Note: the PDK is modified. The flow below ran on ASAP7 with modified .lib files, in which the cells' delays, pin capacitances and power were randomly rescaled. The results are therefore not those of the original ASAP7. The other PDK files (.lef, .gds, wire RC) are unchanged.

==> src/rtl/counter_run_arbiter.sv <==
// counter_run_arbiter: round-robin sharing of one external 8-bit loadable
// up-counter between two requesters. A run loads {start,3'b000}, counts up
// to the terminal value and ends with a one-cycle done pulse.
// Optional watchdog: define CTR_TIMEOUT_EN to abort runs stuck in COUNT for
// TIMEOUT_CYCLES cycles and raise a sticky err flag.
module counter_run_arbiter #(
  parameter int TIMEOUT_CYCLES = 300
) (
  input  logic       i_clk,
  input  logic       i_rst_n,
  input  logic       i_req0,
  input  logic       i_req1,
  input  logic [4:0] i_start0,
  input  logic [4:0] i_start1,
  input  logic [7:0] i_term0,
  input  logic [7:0] i_term1,
  input  logic       i_hold,
  input  logic [7:0] i_ctr_value,
  output logic       o_ctr_load,
  output logic [4:0] o_ctr_data,
  output logic       o_ctr_count_up,
  output logic       o_ctr_oe_n,
  output logic       o_done0,
  output logic       o_done1,
  output logic       o_busy,
  output logic       o_gnt_id,
  output logic       o_err
);

  typedef enum logic [1:0] {S_IDLE, S_LOAD, S_COUNT, S_DONE} state_t;

  state_t     r_state;
  logic [4:0] r_ctr_data;     // doubles as the latched start value
  logic [7:0] r_term;
  logic       r_armed0;
  logic       r_armed1;
  logic       r_last;         // last granted id; reset to 1 so req0 wins first
  logic       r_ctr_load;
  logic       r_ctr_count_up;
  logic       r_ctr_oe_n;
  logic       r_done0;
  logic       r_done1;
  logic       r_busy;
  logic       r_gnt_id;

  logic       w_elig0;
  logic       w_elig1;
  logic       w_pick1;
  logic [7:0] w_next_value;
  logic       w_term_hit;
  logic       w_timeout;

  assign w_elig0 = i_req0 & r_armed0;
  assign w_elig1 = i_req1 & r_armed1;
  // Requester 1 wins when it is the only one eligible, or when both are and
  // requester 0 was served last.
  assign w_pick1 = w_elig1 & (~w_elig0 | ~r_last);

  // The count enable is registered, so the counter value after this edge is
  // the current value plus the increment already being applied. Comparing
  // that look-ahead value against term stops the counter exactly on term.
  assign w_next_value = i_ctr_value + {7'd0, r_ctr_count_up};
  assign w_term_hit   = (w_next_value == r_term);

`ifdef CTR_TIMEOUT_EN
  logic [8:0] r_wd_cnt;
  logic       r_err;

  assign w_timeout = (r_state == S_COUNT) &&
                     ((int'(r_wd_cnt) + 1) >= TIMEOUT_CYCLES);
  assign o_err     = r_err;

  // Watchdog: counts every COUNT cycle (hold included), sticky err on expiry
  always_ff @(posedge i_clk or negedge i_rst_n) begin
    if (!i_rst_n) begin
      r_wd_cnt <= 9'd0;
      r_err    <= 1'b0;
    end else begin
      if (r_state == S_COUNT) r_wd_cnt <= r_wd_cnt + 9'd1;
      else                    r_wd_cnt <= 9'd0;
      if (w_timeout && !w_term_hit) r_err <= 1'b1;
    end
  end
`else
  logic w_unused_timeout;

  assign w_timeout        = 1'b0;
  assign o_err            = 1'b0;
  assign w_unused_timeout = (TIMEOUT_CYCLES != 0);
`endif

  // Run FSM with all counter controls and status outputs registered
  always_ff @(posedge i_clk or negedge i_rst_n) begin
    if (!i_rst_n) begin
      r_state        <= S_IDLE;
      r_ctr_data     <= 5'd0;
      r_term         <= 8'd0;
      r_armed0       <= 1'b1;
      r_armed1       <= 1'b1;
      r_last         <= 1'b1;
      r_ctr_load     <= 1'b0;
      r_ctr_count_up <= 1'b0;
      r_ctr_oe_n     <= 1'b1;
      r_done0        <= 1'b0;
      r_done1        <= 1'b0;
      r_busy         <= 1'b0;
      r_gnt_id       <= 1'b0;
    end else begin
      r_ctr_load <= 1'b0;
      r_done0    <= 1'b0;
      r_done1    <= 1'b0;
      case (r_state)
        S_IDLE: begin
          if (w_elig0 || w_elig1) begin
            r_state    <= S_LOAD;
            r_busy     <= 1'b1;
            r_gnt_id   <= w_pick1;
            r_last     <= w_pick1;
            r_ctr_data <= w_pick1 ? i_start1 : i_start0;
            r_term     <= w_pick1 ? i_term1 : i_term0;
            r_ctr_load <= 1'b1;
          end
        end
        S_LOAD: begin
          // Counter value is only valid from the first COUNT cycle on
          r_state        <= S_COUNT;
          r_ctr_oe_n     <= 1'b0;
          r_ctr_count_up <= 1'b0;
        end
        S_COUNT: begin
          if (w_term_hit || w_timeout) begin
            r_state        <= S_DONE;
            r_ctr_count_up <= 1'b0;
            r_done0        <= ~r_gnt_id;
            r_done1        <= r_gnt_id;
          end else begin
            r_ctr_count_up <= ~i_hold;
          end
        end
        S_DONE: begin
          r_state    <= S_IDLE;
          r_busy     <= 1'b0;
          r_ctr_oe_n <= 1'b1;
          if (r_gnt_id) r_armed1 <= 1'b0;
          else          r_armed0 <= 1'b0;
        end
        default: begin
          r_state <= S_IDLE;
        end
      endcase
      // A low request re-arms; placed last so a drop during DONE still counts
      if (!i_req0) r_armed0 <= 1'b1;
      if (!i_req1) r_armed1 <= 1'b1;
    end
  end

  assign o_ctr_load     = r_ctr_load;
  assign o_ctr_data     = r_ctr_data;
  assign o_ctr_count_up = r_ctr_count_up;
  assign o_ctr_oe_n     = r_ctr_oe_n;
  assign o_done0        = r_done0;
  assign o_done1        = r_done1;
  assign o_busy         = r_busy;
  assign o_gnt_id       = r_gnt_id;

endmodule

==> config.mk <==
export PLATFORM = asap7
export DESIGN_NAME = counter_run_arbiter
export DESIGN_NICKNAME = d
export VERILOG_FILES = /design/src/rtl/counter_run_arbiter.sv
export SDC_FILE = /design/constraint.sdc
export NUM_CORES = 1
export LEC_CHECK = 0
export BUFFER_PORTS_ARGS = -buffer_cell BUFx4_ASAP7_75t_R
export CAP_MARGIN = 20
export CORE_AREA = 1 1 7.9 8.8
export CORNER = TC
export DETAILED_ROUTE_END_ITERATION = 6
export DIE_AREA = 0 0 8.9 9.8
export PLACE_DENSITY = 0.73
export SYNTH_ARGS = -nofsm -noshare
export SYNTH_HDL_FRONTEND = slang
export SYNTH_SLANG_ARGS = --single-unit
export TC_NLDM_LIB_FILES = /design/modified/asap7sc7p5t_AO_RVT_TT_nldm_211120.lib /design/modified/asap7sc7p5t_INVBUF_RVT_TT_nldm_220122.lib /design/modified/asap7sc7p5t_OA_RVT_TT_nldm_211120.lib /design/modified/asap7sc7p5t_SIMPLE_RVT_TT_nldm_211120.lib /design/modified/asap7sc7p5t_SEQ_RVT_TT_nldm_220123.lib
==> constraint.sdc <==
# times in ps, capacitances in fF
create_clock -name i_clk -period 240 [get_ports i_clk]
set_clock_uncertainty 5 [all_clocks]
set_input_delay 24 -clock i_clk [delete_from_list [all_inputs] [get_ports i_clk]]
set_output_delay 24 -clock i_clk [all_outputs]
set_load 0.5 [all_outputs]
==> asap7_excerpts/config.mk <==
# Some lines of asap7/config.mk
# A value set with ?= is a default, which the design's own settings replace.
export DONT_USE_CELLS          = *x1p*_ASAP7* *xp*_ASAP7*
export DONT_USE_CELLS          += SDF* ICG*
export MIN_ROUTING_LAYER       ?= M2
export MIN_CLK_ROUTING_LAYER   ?= M4
export MAX_ROUTING_LAYER       ?= M7
==> asap7_excerpts/tech.lef <==
# Some lines of asap7/lef/asap7_tech_1x_201209.lef
LAYER M2
  TYPE ROUTING ;
  DIRECTION HORIZONTAL ;
  WIDTH 0.018 ;
  PITCH 0.045 0.036 ;
END M2
LAYER M3
  TYPE ROUTING ;
  DIRECTION VERTICAL ;
  PITCH 0.036 ;
  WIDTH 0.018 ;
END M3
LAYER M4
  TYPE ROUTING ;
  DIRECTION HORIZONTAL ;
  PITCH 0.048 ;
  WIDTH 0.024 ;
END M4
LAYER M5
  TYPE ROUTING ;
  DIRECTION VERTICAL ;
  PITCH 0.048 ;
  WIDTH 0.024 ;
END M5
LAYER M6
  TYPE ROUTING ;
  DIRECTION HORIZONTAL ;
  PITCH 0.064 ;
  WIDTH 0.032 ;
END M6
LAYER M7
  TYPE ROUTING ;
  DIRECTION VERTICAL ;
  PITCH 0.064 ;
  WIDTH 0.032 ;
  TYPE ROUTING ;
  DIRECTION VERTICAL ;
END M7
# Some lines of asap7/lef/asap7sc7p5t_28_R_1x_220121a.lef
SITE asap7sc7p5t
  CLASS CORE ;
  SIZE 0.054 BY 0.270 ;
END asap7sc7p5t
==> asap7_excerpts/setRC.tcl <==
# Some lines of asap7/setRC.tcl
# Resistance in kohm and capacitance in fF, per um of wire. Final timing uses extracted values instead.
set_layer_rc -layer M2 -resistance 4.62311E-02 -capacitance 1.84542E-01
set_layer_rc -layer M3 -resistance 3.63251E-02 -capacitance 1.53955E-01
set_layer_rc -layer M4 -resistance 2.03083E-02 -capacitance 1.89434E-01
set_layer_rc -layer M5 -resistance 1.93005E-02 -capacitance 1.71593E-01
set_layer_rc -layer M6 -resistance 1.18619E-02 -capacitance 1.76146E-01
set_layer_rc -layer M7 -resistance 1.25311E-02 -capacitance 1.47030E-01
set_wire_rc -signal -resistance 3.23151E-02 -capacitance 1.73323E-01
set_wire_rc -clock -resistance 5.13971E-02 -capacitance 1.44549E-01
==> asap7_excerpts/modified/cells.lib <==
/* modified .lib (not the original values) */
/* Excerpt of the modified library that the flow read. It holds, for a selection of cell families,
   the type with the most total area after synthesis. It also covers part of the worst setup path
   after layout. Some of that path's arcs have their delay table, with only the index points near
   the path's slews and loads. Of an arc's conditions, only those that set its delay on the path are
   kept. Further tables are examples, with their first few index points only. Units and nominal
   conditions, the same in each file, are given once. Everything else is left out. */
/* /design/modified/asap7sc7p5t_AO_RVT_TT_nldm_211120.lib (modified) */
library (asap7sc7p5t_AO_RVT_TT_nldm_211120) {
  delay_model : table_lookup;
  capacitive_load_unit (1,ff);
  leakage_power_unit : "1pW";
  time_unit : "1ps";
  voltage_unit : "1V";
  nom_voltage : 0.7;
  lu_table_template (delay_template_7x7_x1) {
    variable_1 : input_net_transition;
    variable_2 : total_output_net_capacitance;
  }
  power_lut_template (power_template_7x7_x1) {
    variable_1 : input_transition_time;
    variable_2 : total_output_net_capacitance;
  }
  cell (AO21x1_ASAP7_75t_R) {
    area : 0.08748;
    leakage_power () {
      value : 127.4;
    }
    pin (Y) {
      direction : output;
      function : "(A1 * A2) + (B)";
      timing () {
        related_pin : "A2";
        timing_sense : positive_unate;
        timing_type : combinational;
        cell_fall (delay_template_7x7_x1) {
          index_1 ("20, 40");
          index_2 ("0.72, 1.44, 2.88");
          values ( \
            "28.9399, 32.6745, 39.1442", \
            "35.0624, 38.9573, 45.6522" \
          );
        }
      }
      internal_power () {
        related_pin : "B";
        when : "(!A1 * !A2)";
        rise_power (power_template_7x7_x1) {
          index_1 ("5, 10, 20");
          index_2 ("0.72, 1.44");
          values ( \
            "0.121286, 0.126151", \
            "0.116294, 0.120884", \
            "0.111403, 0.115272" \
          );
        }
      }
    }
    pin (A1) {
      direction : input;
      capacitance : 0.622748;
      rise_capacitance : 0.622748;
      fall_capacitance : 0.613176;
    }
    pin (A2) {
      direction : input;
      capacitance : 0.638422;
      rise_capacitance : 0.638422;
      fall_capacitance : 0.637963;
    }
    pin (B) {
      direction : input;
      capacitance : 0.639225;
      rise_capacitance : 0.632251;
      fall_capacitance : 0.639225;
    }
  }
  cell (AOI22x1_ASAP7_75t_R) {
    area : 0.1458;
    pin (Y) {
      direction : output;
      function : "(!A1 * !B1) + (!A1 * !B2) + (!A2 * !B1) + (!A2 * !B2)";
      timing () {
        related_pin : "A1";
        timing_sense : negative_unate;
        timing_type : combinational;
        when : "(A2 * !B1 * B2)";
        cell_rise (delay_template_7x7_x1) {
          index_1 ("10, 20, 40");
          index_2 ("2.88, 5.76, 11.52");
          values ( \
            "27.2401, 41.1268, 68.7292", \
            "31.3982, 45.1289, 72.6602", \
            "39.6031, 53.602, 81.1248" \
          );
        }
      }
    }
    pin (A1) {
      direction : input;
      capacitance : 1.1998;
      rise_capacitance : 1.1998;
      fall_capacitance : 1.18013;
    }
    pin (A2) {
      direction : input;
      capacitance : 1.35013;
      rise_capacitance : 1.35006;
      fall_capacitance : 1.35013;
    }
    pin (B1) {
      direction : input;
      capacitance : 1.09475;
      rise_capacitance : 1.09475;
      fall_capacitance : 1.09369;
    }
    pin (B2) {
      direction : input;
      capacitance : 1.25591;
      rise_capacitance : 1.24022;
      fall_capacitance : 1.25591;
    }
  }
}
/* /design/modified/asap7sc7p5t_INVBUF_RVT_TT_nldm_220122.lib (modified) */
library (asap7sc7p5t_INVBUF_RVT_TT_nldm_211120) {
  lu_table_template (delay_template_7x7_x1) {
    variable_1 : input_net_transition;
    variable_2 : total_output_net_capacitance;
  }
  cell (BUFx12f_ASAP7_75t_R) {
    area : 0.26244;
    leakage_power () {
      value : 908.585;
    }
    pin (Y) {
      direction : output;
      function : "A";
      timing () {
        related_pin : "A";
        timing_sense : positive_unate;
        timing_type : combinational;
        cell_rise (delay_template_7x7_x1) {
          index_1 ("5, 10");
          index_2 ("5.76, 11.52");
          values ( \
            "16.8567, 19.7305", \
            "18.8267, 21.6972" \
          );
        }
      }
    }
    pin (A) {
      direction : input;
      capacitance : 2.4366;
      rise_capacitance : 2.4366;
      fall_capacitance : 2.43507;
    }
  }
  cell (INVx1_ASAP7_75t_R) {
    area : 0.04374;
    leakage_power () {
      value : 58.8326;
    }
    pin (Y) {
      direction : output;
      function : "!A";
      timing () {
        related_pin : "A";
        timing_sense : negative_unate;
        timing_type : combinational;
        cell_rise (delay_template_7x7_x1) {
          index_1 ("5, 10");
          index_2 ("0.72, 1.44, 2.88");
          values ( \
            "6.56179, 9.34919, 14.7967", \
            "8.26439, 11.0351, 16.4473" \
          );
        }
      }
    }
    pin (A) {
      direction : input;
      capacitance : 0.700519;
      rise_capacitance : 0.700519;
      fall_capacitance : 0.700201;
    }
  }
}
/* /design/modified/asap7sc7p5t_OA_RVT_TT_nldm_211120.lib (modified) */
library (asap7sc7p5t_OA_RVT_TT_nldm_211120) {
  lu_table_template (delay_template_7x7_x1) {
    variable_1 : input_net_transition;
    variable_2 : total_output_net_capacitance;
  }
  power_lut_template (power_template_7x7_x1) {
    variable_1 : input_transition_time;
    variable_2 : total_output_net_capacitance;
  }
  cell (OA21x2_ASAP7_75t_R) {
    area : 0.10206;
    leakage_power () {
      value : 160.04;
    }
    pin (Y) {
      direction : output;
      function : "(A1 * B) + (A2 * B)";
      timing () {
        related_pin : "A1";
        timing_sense : positive_unate;
        timing_type : combinational;
        cell_rise (delay_template_7x7_x1) {
          index_1 ("5, 10, 20");
          index_2 ("1.44, 2.88");
          values ( \
            "24.1901, 28.4196", \
            "25.9343, 30.1609", \
            "29.7307, 33.8931" \
          );
        }
      }
      internal_power () {
        related_pin : "B";
        when : "(!A1 * A2)";
        rise_power (power_template_7x7_x1) {
          index_1 ("5, 10");
          index_2 ("1.44, 2.88");
          values ( \
            "0.180214, 0.188922", \
            "0.176372, 0.184818" \
          );
        }
      }
    }
    pin (A1) {
      direction : input;
      capacitance : 0.599059;
      rise_capacitance : 0.590917;
      fall_capacitance : 0.599059;
    }
    pin (A2) {
      direction : input;
      capacitance : 0.631682;
      rise_capacitance : 0.630638;
      fall_capacitance : 0.631682;
    }
    pin (B) {
      direction : input;
      capacitance : 0.618466;
      rise_capacitance : 0.618466;
      fall_capacitance : 0.61032;
    }
  }
}
/* /design/modified/asap7sc7p5t_SIMPLE_RVT_TT_nldm_211120.lib (modified) */
library (asap7sc7p5t_SIMPLE_RVT_TT_nldm_211120) {
  lu_table_template (delay_template_7x7_x1) {
    variable_1 : input_net_transition;
    variable_2 : total_output_net_capacitance;
  }
  cell (AND3x1_ASAP7_75t_R) {
    area : 0.08748;
    leakage_power () {
      value : 117.889;
    }
    pin (Y) {
      direction : output;
      function : "(A * B * C)";
      timing () {
        related_pin : "A";
        timing_sense : positive_unate;
        timing_type : combinational;
        cell_rise (delay_template_7x7_x1) {
          index_1 ("5, 10");
          index_2 ("0.72, 1.44, 2.88");
          values ( \
            "15.7703, 18.4936, 23.151", \
            "16.7033, 19.4607, 24.0646" \
          );
        }
      }
    }
    pin (A) {
      direction : input;
      capacitance : 0.62514;
      rise_capacitance : 0.624448;
      fall_capacitance : 0.62514;
    }
    pin (B) {
      direction : input;
      capacitance : 0.586196;
      rise_capacitance : 0.586196;
      fall_capacitance : 0.573567;
    }
    pin (C) {
      direction : input;
      capacitance : 0.585427;
      rise_capacitance : 0.585427;
      fall_capacitance : 0.571634;
    }
  }
  cell (NAND2x1_ASAP7_75t_R) {
    area : 0.08748;
    leakage_power () {
      value : 75.7255;
    }
    pin (Y) {
      direction : output;
      function : "(!A) + (!B)";
      timing () {
        related_pin : "A";
        timing_sense : negative_unate;
        timing_type : combinational;
        cell_rise (delay_template_7x7_x1) {
          index_1 ("5, 10");
          index_2 ("0.72, 1.44, 2.88");
          values ( \
            "12.1412, 15.6093, 22.3737", \
            "14.1482, 17.7302, 24.472" \
          );
        }
      }
    }
    pin (A) {
      direction : input;
      capacitance : 1.04959;
      rise_capacitance : 1.04959;
      fall_capacitance : 1.01121;
    }
    pin (B) {
      direction : input;
      capacitance : 1.04975;
      rise_capacitance : 1.04817;
      fall_capacitance : 1.04975;
    }
  }
  cell (NOR2x1_ASAP7_75t_R) {
    area : 0.08748;
    leakage_power () {
      value : 99.296;
    }
    pin (Y) {
      direction : output;
      function : "(!A * !B)";
      timing () {
        related_pin : "A";
        timing_sense : negative_unate;
        timing_type : combinational;
        cell_rise (delay_template_7x7_x1) {
          index_1 ("5, 10, 20");
          index_2 ("0.72, 1.44");
          values ( \
            "7.40693, 9.64603", \
            "8.60691, 10.8637", \
            "10.5121, 13.0233" \
          );
        }
      }
    }
    pin (A) {
      direction : input;
      capacitance : 1.43194;
      rise_capacitance : 1.37815;
      fall_capacitance : 1.43194;
    }
    pin (B) {
      direction : input;
      capacitance : 1.45457;
      rise_capacitance : 1.45457;
      fall_capacitance : 1.45104;
    }
  }
  cell (OR3x1_ASAP7_75t_R) {
    area : 0.08748;
    leakage_power () {
      value : 87.92;
    }
    pin (Y) {
      direction : output;
      function : "(A) + (B) + (C)";
    }
    pin (A) {
      direction : input;
      capacitance : 0.561934;
      rise_capacitance : 0.561934;
      fall_capacitance : 0.559941;
    }
    pin (B) {
      direction : input;
      capacitance : 0.525409;
      rise_capacitance : 0.514656;
      fall_capacitance : 0.525409;
    }
    pin (C) {
      direction : input;
      capacitance : 0.525681;
      rise_capacitance : 0.513924;
      fall_capacitance : 0.525681;
    }
  }
  cell (OR5x1_ASAP7_75t_R) {
    area : 0.11664;
    pin (Y) {
      direction : output;
      function : "(A) + (B) + (C) + (D) + (E)";
      timing () {
        related_pin : "E";
        timing_sense : positive_unate;
        timing_type : combinational;
        cell_fall (delay_template_7x7_x1) {
          index_1 ("10, 20");
          index_2 ("0.72, 1.44");
          values ( \
            "58.6279, 64.3243", \
            "61.0026, 66.7055" \
          );
        }
      }
    }
    pin (A) {
      direction : input;
      capacitance : 0.490828;
      rise_capacitance : 0.490828;
      fall_capacitance : 0.489532;
    }
    pin (B) {
      direction : input;
      capacitance : 0.446184;
      rise_capacitance : 0.435248;
      fall_capacitance : 0.446184;
    }
    pin (C) {
      direction : input;
      capacitance : 0.444606;
      rise_capacitance : 0.433357;
      fall_capacitance : 0.444606;
    }
    pin (D) {
      direction : input;
      capacitance : 0.445204;
      rise_capacitance : 0.434189;
      fall_capacitance : 0.445204;
    }
    pin (E) {
      direction : input;
      capacitance : 0.480647;
      rise_capacitance : 0.468834;
      fall_capacitance : 0.480647;
    }
  }
  cell (TIEHIx1_ASAP7_75t_R) {
    area : 0.04374;
    leakage_power () {
      value : 0.955748;
    }
    pin (H) {
      direction : output;
      function : "1";
    }
  }
  cell (XNOR2x1_ASAP7_75t_R) {
    area : 0.17496;
    leakage_power () {
      value : 192.849;
    }
    pin (Y) {
      direction : output;
      function : "(A * B) + (!A * !B)";
    }
    pin (A) {
      direction : input;
      capacitance : 2.14258;
      rise_capacitance : 2.09577;
      fall_capacitance : 2.14258;
    }
    pin (B) {
      direction : input;
      capacitance : 2.13805;
      rise_capacitance : 2.12267;
      fall_capacitance : 2.13805;
    }
  }
  cell (XOR2x2_ASAP7_75t_R) {
    area : 0.16038;
    pin (Y) {
      direction : output;
      function : "(A * !B) + (!A * B)";
      timing () {
        related_pin : "B";
        timing_sense : positive_unate;
        timing_type : combinational;
        when : "!A";
        cell_fall (delay_template_7x7_x1) {
          index_1 ("10, 20, 40, 80");
          index_2 ("1.44, 2.88");
          values ( \
            "33.4577, 37.8337", \
            "36.664, 41.0436", \
            "42.5925, 46.9864", \
            "51.8705, 56.5053" \
          );
        }
      }
    }
    pin (A) {
      direction : input;
      capacitance : 1.29838;
      rise_capacitance : 1.1832;
      fall_capacitance : 1.29838;
    }
    pin (B) {
      direction : input;
      capacitance : 1.37056;
      rise_capacitance : 1.37056;
      fall_capacitance : 1.35972;
    }
  }
}
/* /design/modified/asap7sc7p5t_SEQ_RVT_TT_nldm_220123.lib (modified) */
library (asap7sc7p5t_SEQ_RVT_TT_nldm_220123) {
  lu_table_template (delay_template_7x7) {
    variable_1 : input_net_transition;
    variable_2 : total_output_net_capacitance;
  }
  power_lut_template (passive_power_template_7x1) {
    variable_1 : input_transition_time;
  }
  cell (DFFASRHQNx1_ASAP7_75t_R) {
    area : 0.37908;
    leakage_power () {
      value : 504.971;
    }
    pin (QN) {
      direction : output;
      function : "IQN";
      timing () {
        related_pin : "CLK";
        timing_sense : non_unate;
        timing_type : rising_edge;
        cell_fall (delay_template_7x7) {
          index_1 ("40, 80");
          index_2 ("2.88, 5.76");
          values ( \
            "54.5817, 63.9866", \
            "60.3363, 69.7437" \
          );
        }
      }
    }
    pin (CLK) {
      direction : input;
      capacitance : 0.578624;
      rise_capacitance : 0.578624;
      fall_capacitance : 0.57637;
      internal_power () {
        when : "(!D * !RESETN * !SETN * !QN)";
        rise_power (passive_power_template_7x1) {
          index_1 ("5, 10, 20");
          values ( \
            "0.315077, 0.311647, 0.305889" \
          );
        }
      }
    }
    pin (D) {
      direction : input;
      capacitance : 0.702099;
      rise_capacitance : 0.702099;
      fall_capacitance : 0.698444;
    }
    pin (RESETN) {
      direction : input;
      capacitance : 0.924737;
      rise_capacitance : 0.924737;
      fall_capacitance : 0.921655;
    }
    pin (SETN) {
      direction : input;
      capacitance : 1.34931;
      rise_capacitance : 1.34655;
      fall_capacitance : 1.34931;
    }
    ff (IQN,IQNN) {
      clear : "!SETN";
      clocked_on : "CLK";
      next_state : "!D";
      preset : "!RESETN";
    }
  }
}
The following results are with the modified .lib, not the original.
## Use of the excerpt's cells after synthesis

Instances and area:

| cell type | count | area (um2) |
|---|---|---|
| DFFASRHQNx1 | 25 | 9.477 |
| AO21x1 | 19 | 1.662 |
| OA21x2 | 16 | 1.633 |
| NAND2x1 | 18 | 1.575 |
| AND3x1 | 16 | 1.400 |
| INVx1 | 24 | 1.050 |
| BUFx12f | 2 | 0.525 |
| OR3x1 | 6 | 0.525 |
| XNOR2x1 | 3 | 0.525 |
| XOR2x2 | 3 | 0.481 |
| AOI22x1 | 3 | 0.437 |
| NOR2x1 | 3 | 0.262 |
| OR5x1 | 2 | 0.233 |
| TIEHIx1 | 1 | 0.044 |
| other types (20) | 39 | 4.214 |
| total | 180 | 24.042 |

## Worst setup path after layout, arc by arc

Extracted parasitics: loads include the wires, and delays are computed at the effective capacitance, not at the whole load.

| launch | value |
|---|---|
| kind | register to register |
| launch clock arrival | 58.4 ps |

Arc by arc:

| cell type | timing arc | edge in and out | input wire delay (ps) | input slew (ps) | fanout | output load (fF) | cell delay (ps) |
|---|---|---|---|---|---|---|---|
| DFFASRHQNx1 | CLK to QN | rise to fall | 0.0 | 54.4 | 3 | 4.38 | 61.4 |
| XOR2x2 | B to Y | fall to fall | 0.3 | 35.1 | 1 | 0.53 | 38.4 |
| OR5x1 | E to Y | fall to fall | 0.0 | 11.0 | 1 | 0.78 | 59.3 |
| AO21x1 | A2 to Y | fall to fall | 0.1 | 20.8 | 1 | 1.29 | 32.1 |
| AOI22x1 | A1 to Y | fall to rise | 0.1 | 17.0 | 4 | 2.98 | 30.4 |
| AO21x2 | A1 to Y | rise to rise | 0.5 | 45.2 | 1 | 0.84 | 33.0 |

| at the end point | value |
|---|---|
| data arrival time | 314.0 ps |
| data required time | 283.7 ps |
| path slack | -30.3 ps |

The following results are with the modified .lib, not the original.
==> results.py <==
metrics = {
    "outcome": {
        "status": "finished with violations",
        "violations": "setup timing",
    },
    "timing": {
        "setup_violations": 4,
        "fin_crit_ps": 270,
        "tightest_slew_ps": 121,
        "drv_slew": 0,
        "slew_headroom_pct": 62.1,
        "post-route-period-util_pct": 113,
        "timing.hold.ws_ps": 8.88,
        "setup_ws_ps": -30.3,
        "finalHoldViolations": 0,
        "rsz0062_at_grt": "yes",
        "max_freq_ghz": 3.70,
    },
    "route": {
        "drc": 0,
        "avgRoutedWirePerCell_microns": 1.40,
        "avgViaCountPerCell": 5.70,
        "drt.antenna.violating_nets": 0,
        "vias": 1868,
        "totalWireLength_microns": 458,
        "drt_pass1_iterations": 2,
        "drt_iter0_markers": 28,
    },
    "synthesis": {
        "syn_inst": 180,
        "synth-compound-area-share_pct": 20.3,
        "syn_avg_cell_area_sq_um": 0.134,
        "synth_area_leaders": "DFFASRHQNx1 39%, AO21x1 6.9%, OA21x2 6.8%, NAND2x1 6.5%, AND3x1 5.8%",
        "synth_most_common_cell": "DFFASRHQNx1",
        "synth_top_cell_by_area": "DFFASRHQNx1",
        "ys_async_sr_fraction_pct": 100,
        "seq_area_frac_synth_pct": 39.4,
        "ys_ff_latch": 25,
        "synth_comb_area_leader": "simple AND/OR/NAND/NOR gates",
        "synth_simple_gate_area_share_pct": 23.5,
        "synthFlopType": "DFFASRHQNx1",
        "synth.distinct_cells": 34,
        "synth-xor-area-share_pct": 6.19,
        "synthTopCellsByCount": "25 x DFFASRHQNx1, 24 x INVx1, 19 x AO21x1",
        "synthAdderAreaFrac_pct": 0,
        "synth_warnings": 1,
        "synth.cell_area_sq_um": 24.0,
        "synth_top_area_share_pct": 39.4,
    },
    "final_layout": {
        "instances_no_fill": 328,
        "regArea_sq_um": 9.48,
        "fill_cells": 303,
        "syn_to_final_growth_pct": 37.4,
        "drive_above_1_share_pct": 43.0,
        "antenna-diode-count": 0,
        "nets": 312,
        "multiInputGateArea_sq_um": 12.0,
    },
    "setup_path": {
        "path_class": "reg2reg",
        "reg2reg_depth": 5,
        "worstReg2RegStart": "r_term[7]",
        "cp_slowest_stage_delay_ps": 61,
        "worstPathArrival_ps": 314,
        "reg2reg_slack_ps": -30,
        "cp_max_fo": 4,
        "cp_num_buf_inv": 0,
        "r2r-end": "r_state[0]",
        "cp_top_family": "compound AO/OA/AOI/OAI gates",
        "cp-start-kind": "flip-flop",
        "cp_slowest_cell": "DFFASRHQNx1",
        "cp.required_ps": 284,
        "crit_cells": 5,
        "end_kind": "flip-flop",
        "path_cells": "XOR2x2 > OR5x1 > AO21x1 > AOI22x1 > AO21x2",
    },
    "worst_hold_path": {
        "hp-start": "i_req1",
        "hold_path.class": "in2reg",
        "min_path_cells": 4,
        "hold-path-endpoint": "r_armed1",
    },
    "clock_network": {
        "tritoncts": "built",
        "cts-resized-gates": 0,
        "clock-root-buffer": "BUFx2",
        "cts.clk_slew.worst_paths_ps": 60,
        "cts_buffers": 3,
        "cts.sinks": 25,
        "htreeDepth": 1,
        "clock_latency_ps": 61,
        "clockBufferDepth": 2,
    },
    "pwr": {
        "p_leak_nw": 28.8,
        "p_total_w": 0.000806,
        "peakVddDrop_uv": 5630,
        "power.density_mw_per_mm2": 24400,
    },
    "place": {
        "dp_hpwl_microns": 364,
        "gp_congestion": 0.525,
        "pre_cts_ws_ps": -27.7,
        "place_inst": 314,
        "portBuffers": 50,
    },
    "floorplan": {
        "fp.dieH_microns": 9.80,
        "dieWidth_microns": 8.90,
        "num_rows": 28,
        "die-area_sq_um": 87.2,
        "boundaryPins": 52,
        "start_util_pct": 46.4,
        "core_sq_um": 51.8,
    },
    "global_routing": {
        "grt_overflow": 0,
        "grt_pass1_vias": 1923,
        "track_usage_pct": 7.02,
        "grt_pass1_wl_microns": 801,
        "grt_max_degree": 22,
    },
    "flow_run": {
        "cap_viol_max_count": 0,
    },
}
## power breakdown
part | internal, W | switching, W | total [W]
registers | 0.000236 | 0.0000588 | 0.000295
clock network | 0.0000173 | 0.0000453 | 0.0000626
logic | 0.000259 | 0.000189 | 0.000449
total | 0.000512 | 0.000294 | 0.000806
## worst min-delay path, delay by kind of cell
| kind | cells | cell delay, ps |
|---|---|---|
| buffers and inverters | 3 | 58 |
| and+or+nand+nor | 1 | 10 |
## cells by family (layout without fill, tap and decap cells)
family,Yosys count,after routing
and+or+nand+nor,61,61
DFF,25,25
buffers and inverters,37,105
xor gates and xnor gates,9,9
AOI/OAI and AO/OA,46,46
other,2,26
## cell type report
class	count	area share, %
Tap cell	56	4.94
Tie cell	26	3.44
Multi-Input combinational cell	116	36.4
Timing Repair Buffer	75	22.0
Clock buffer	3	0.662
Inverter	26	3.62
Clock inverter	1	0.265
Sequential cell	25	28.7
## cell usage in the layout, fill, tap and decap left out
| cell type | synthesis | layout |
|---|---|---|
| BUFx2 | 7 | 12 |
| BUFx4 | 0 | 50 |
| AND2x2 | 4 | 4 |
| OR5x1 | 2 | 2 |
| AO21x1 | 19 | 19 |
| BUFx6f | 1 | 2 |
| OAI21x1 | 2 | 2 |
| XOR2x2 | 3 | 3 |
| OR2x2 | 2 | 2 |
| INVx1 | 24 | 24 |
| TIELOx1 | 1 | 1 |
| NOR2x1 | 3 | 3 |
| NAND2x1 | 18 | 18 |
| OA21x2 | 16 | 16 |
| XNOR2x1 | 3 | 3 |
| OR4x1 | 1 | 1 |
| INVx2 | 1 | 1 |
| XNOR2x2 | 3 | 3 |
| BUFx3 | 1 | 14 |
| AND4x1 | 4 | 4 |
| NOR3x1 | 1 | 1 |
| OA211x2 | 2 | 2 |
| AND4x2 | 3 | 3 |
| OR3x1 | 6 | 6 |
| INVx4 | 1 | 2 |
| TIEHIx1 | 1 | 25 |
| AO31x2 | 1 | 1 |
| AOI22x1 | 3 | 3 |
| OA31x2 | 1 | 1 |
| DFFASRHQNx1 | 25 | 25 |
| AO21x2 | 1 | 1 |
| AOI21x1 | 1 | 1 |
| AND5x1 | 1 | 1 |
| AND3x1 | 16 | 16 |
## timing repair
action / in CTS / in global routing
setup buffers: 1 / 0
pin swaps: 1 / 1
endpoints found under the setup margin: 4 / 4
endpoints found under the hold margin: 28 / 0
hold buffers: 9 / 0
cloned: 0 / 0
## worst max path at each step
stage	startpoint	to	slack [ps]
after floorplan	r_term[7]	r_state[0]	-21
after global placement	r_term[7]	r_state[0]	-25
after detailed placement	r_term[7]	r_state[0]	-28
after CTS	r_term[7]	r_state[0]	-31
after global routing	r_term[7]	o_ctr_count_up	-37
final	r_term[7]	r_state[0]	-30
## sequential cells by signal, summed over array words and instances (netlist names)
| signal | count |
|---|---|
| r_last | 1 |
| o_done0 | 1 |
| o_ctr_oe_n | 1 |
| r_armed1 | 1 |
| o_busy | 1 |
| o_gnt_id | 1 |
| o_ctr_count_up | 1 |
| o_ctr_data | 5 |
| o_ctr_load | 1 |
| r_armed0 | 1 |
| r_state | 2 |
| o_done1 | 1 |
| r_term | 8 |
## routing by layer
metal | wire length, microns | GRT usage (%) | part of all wire, %
M2 | 164 | 14.0 | 36
M4 | 45 | 3.17 | 9.8
M3 | 226 | 14.6 | 49
M6 | 0 | 0 | 0
M5 | 22 | 2.52 | 4.8
M7 | 0 | 0 | 0
## per-stage QoR
step	utilization, %	instance area [sq um]	TNS (ps)
after floorplan	-	25.1	-56.2
after global placement	61.7	32.0	-72.7
after detailed placement	61.7	32.0	-81.7
after CTS	63.7	33.0	-114
after global routing	63.7	33.0	-137
final	63.7	33.0	-112
No activity file was read; power rests on OpenSTA's default activity.
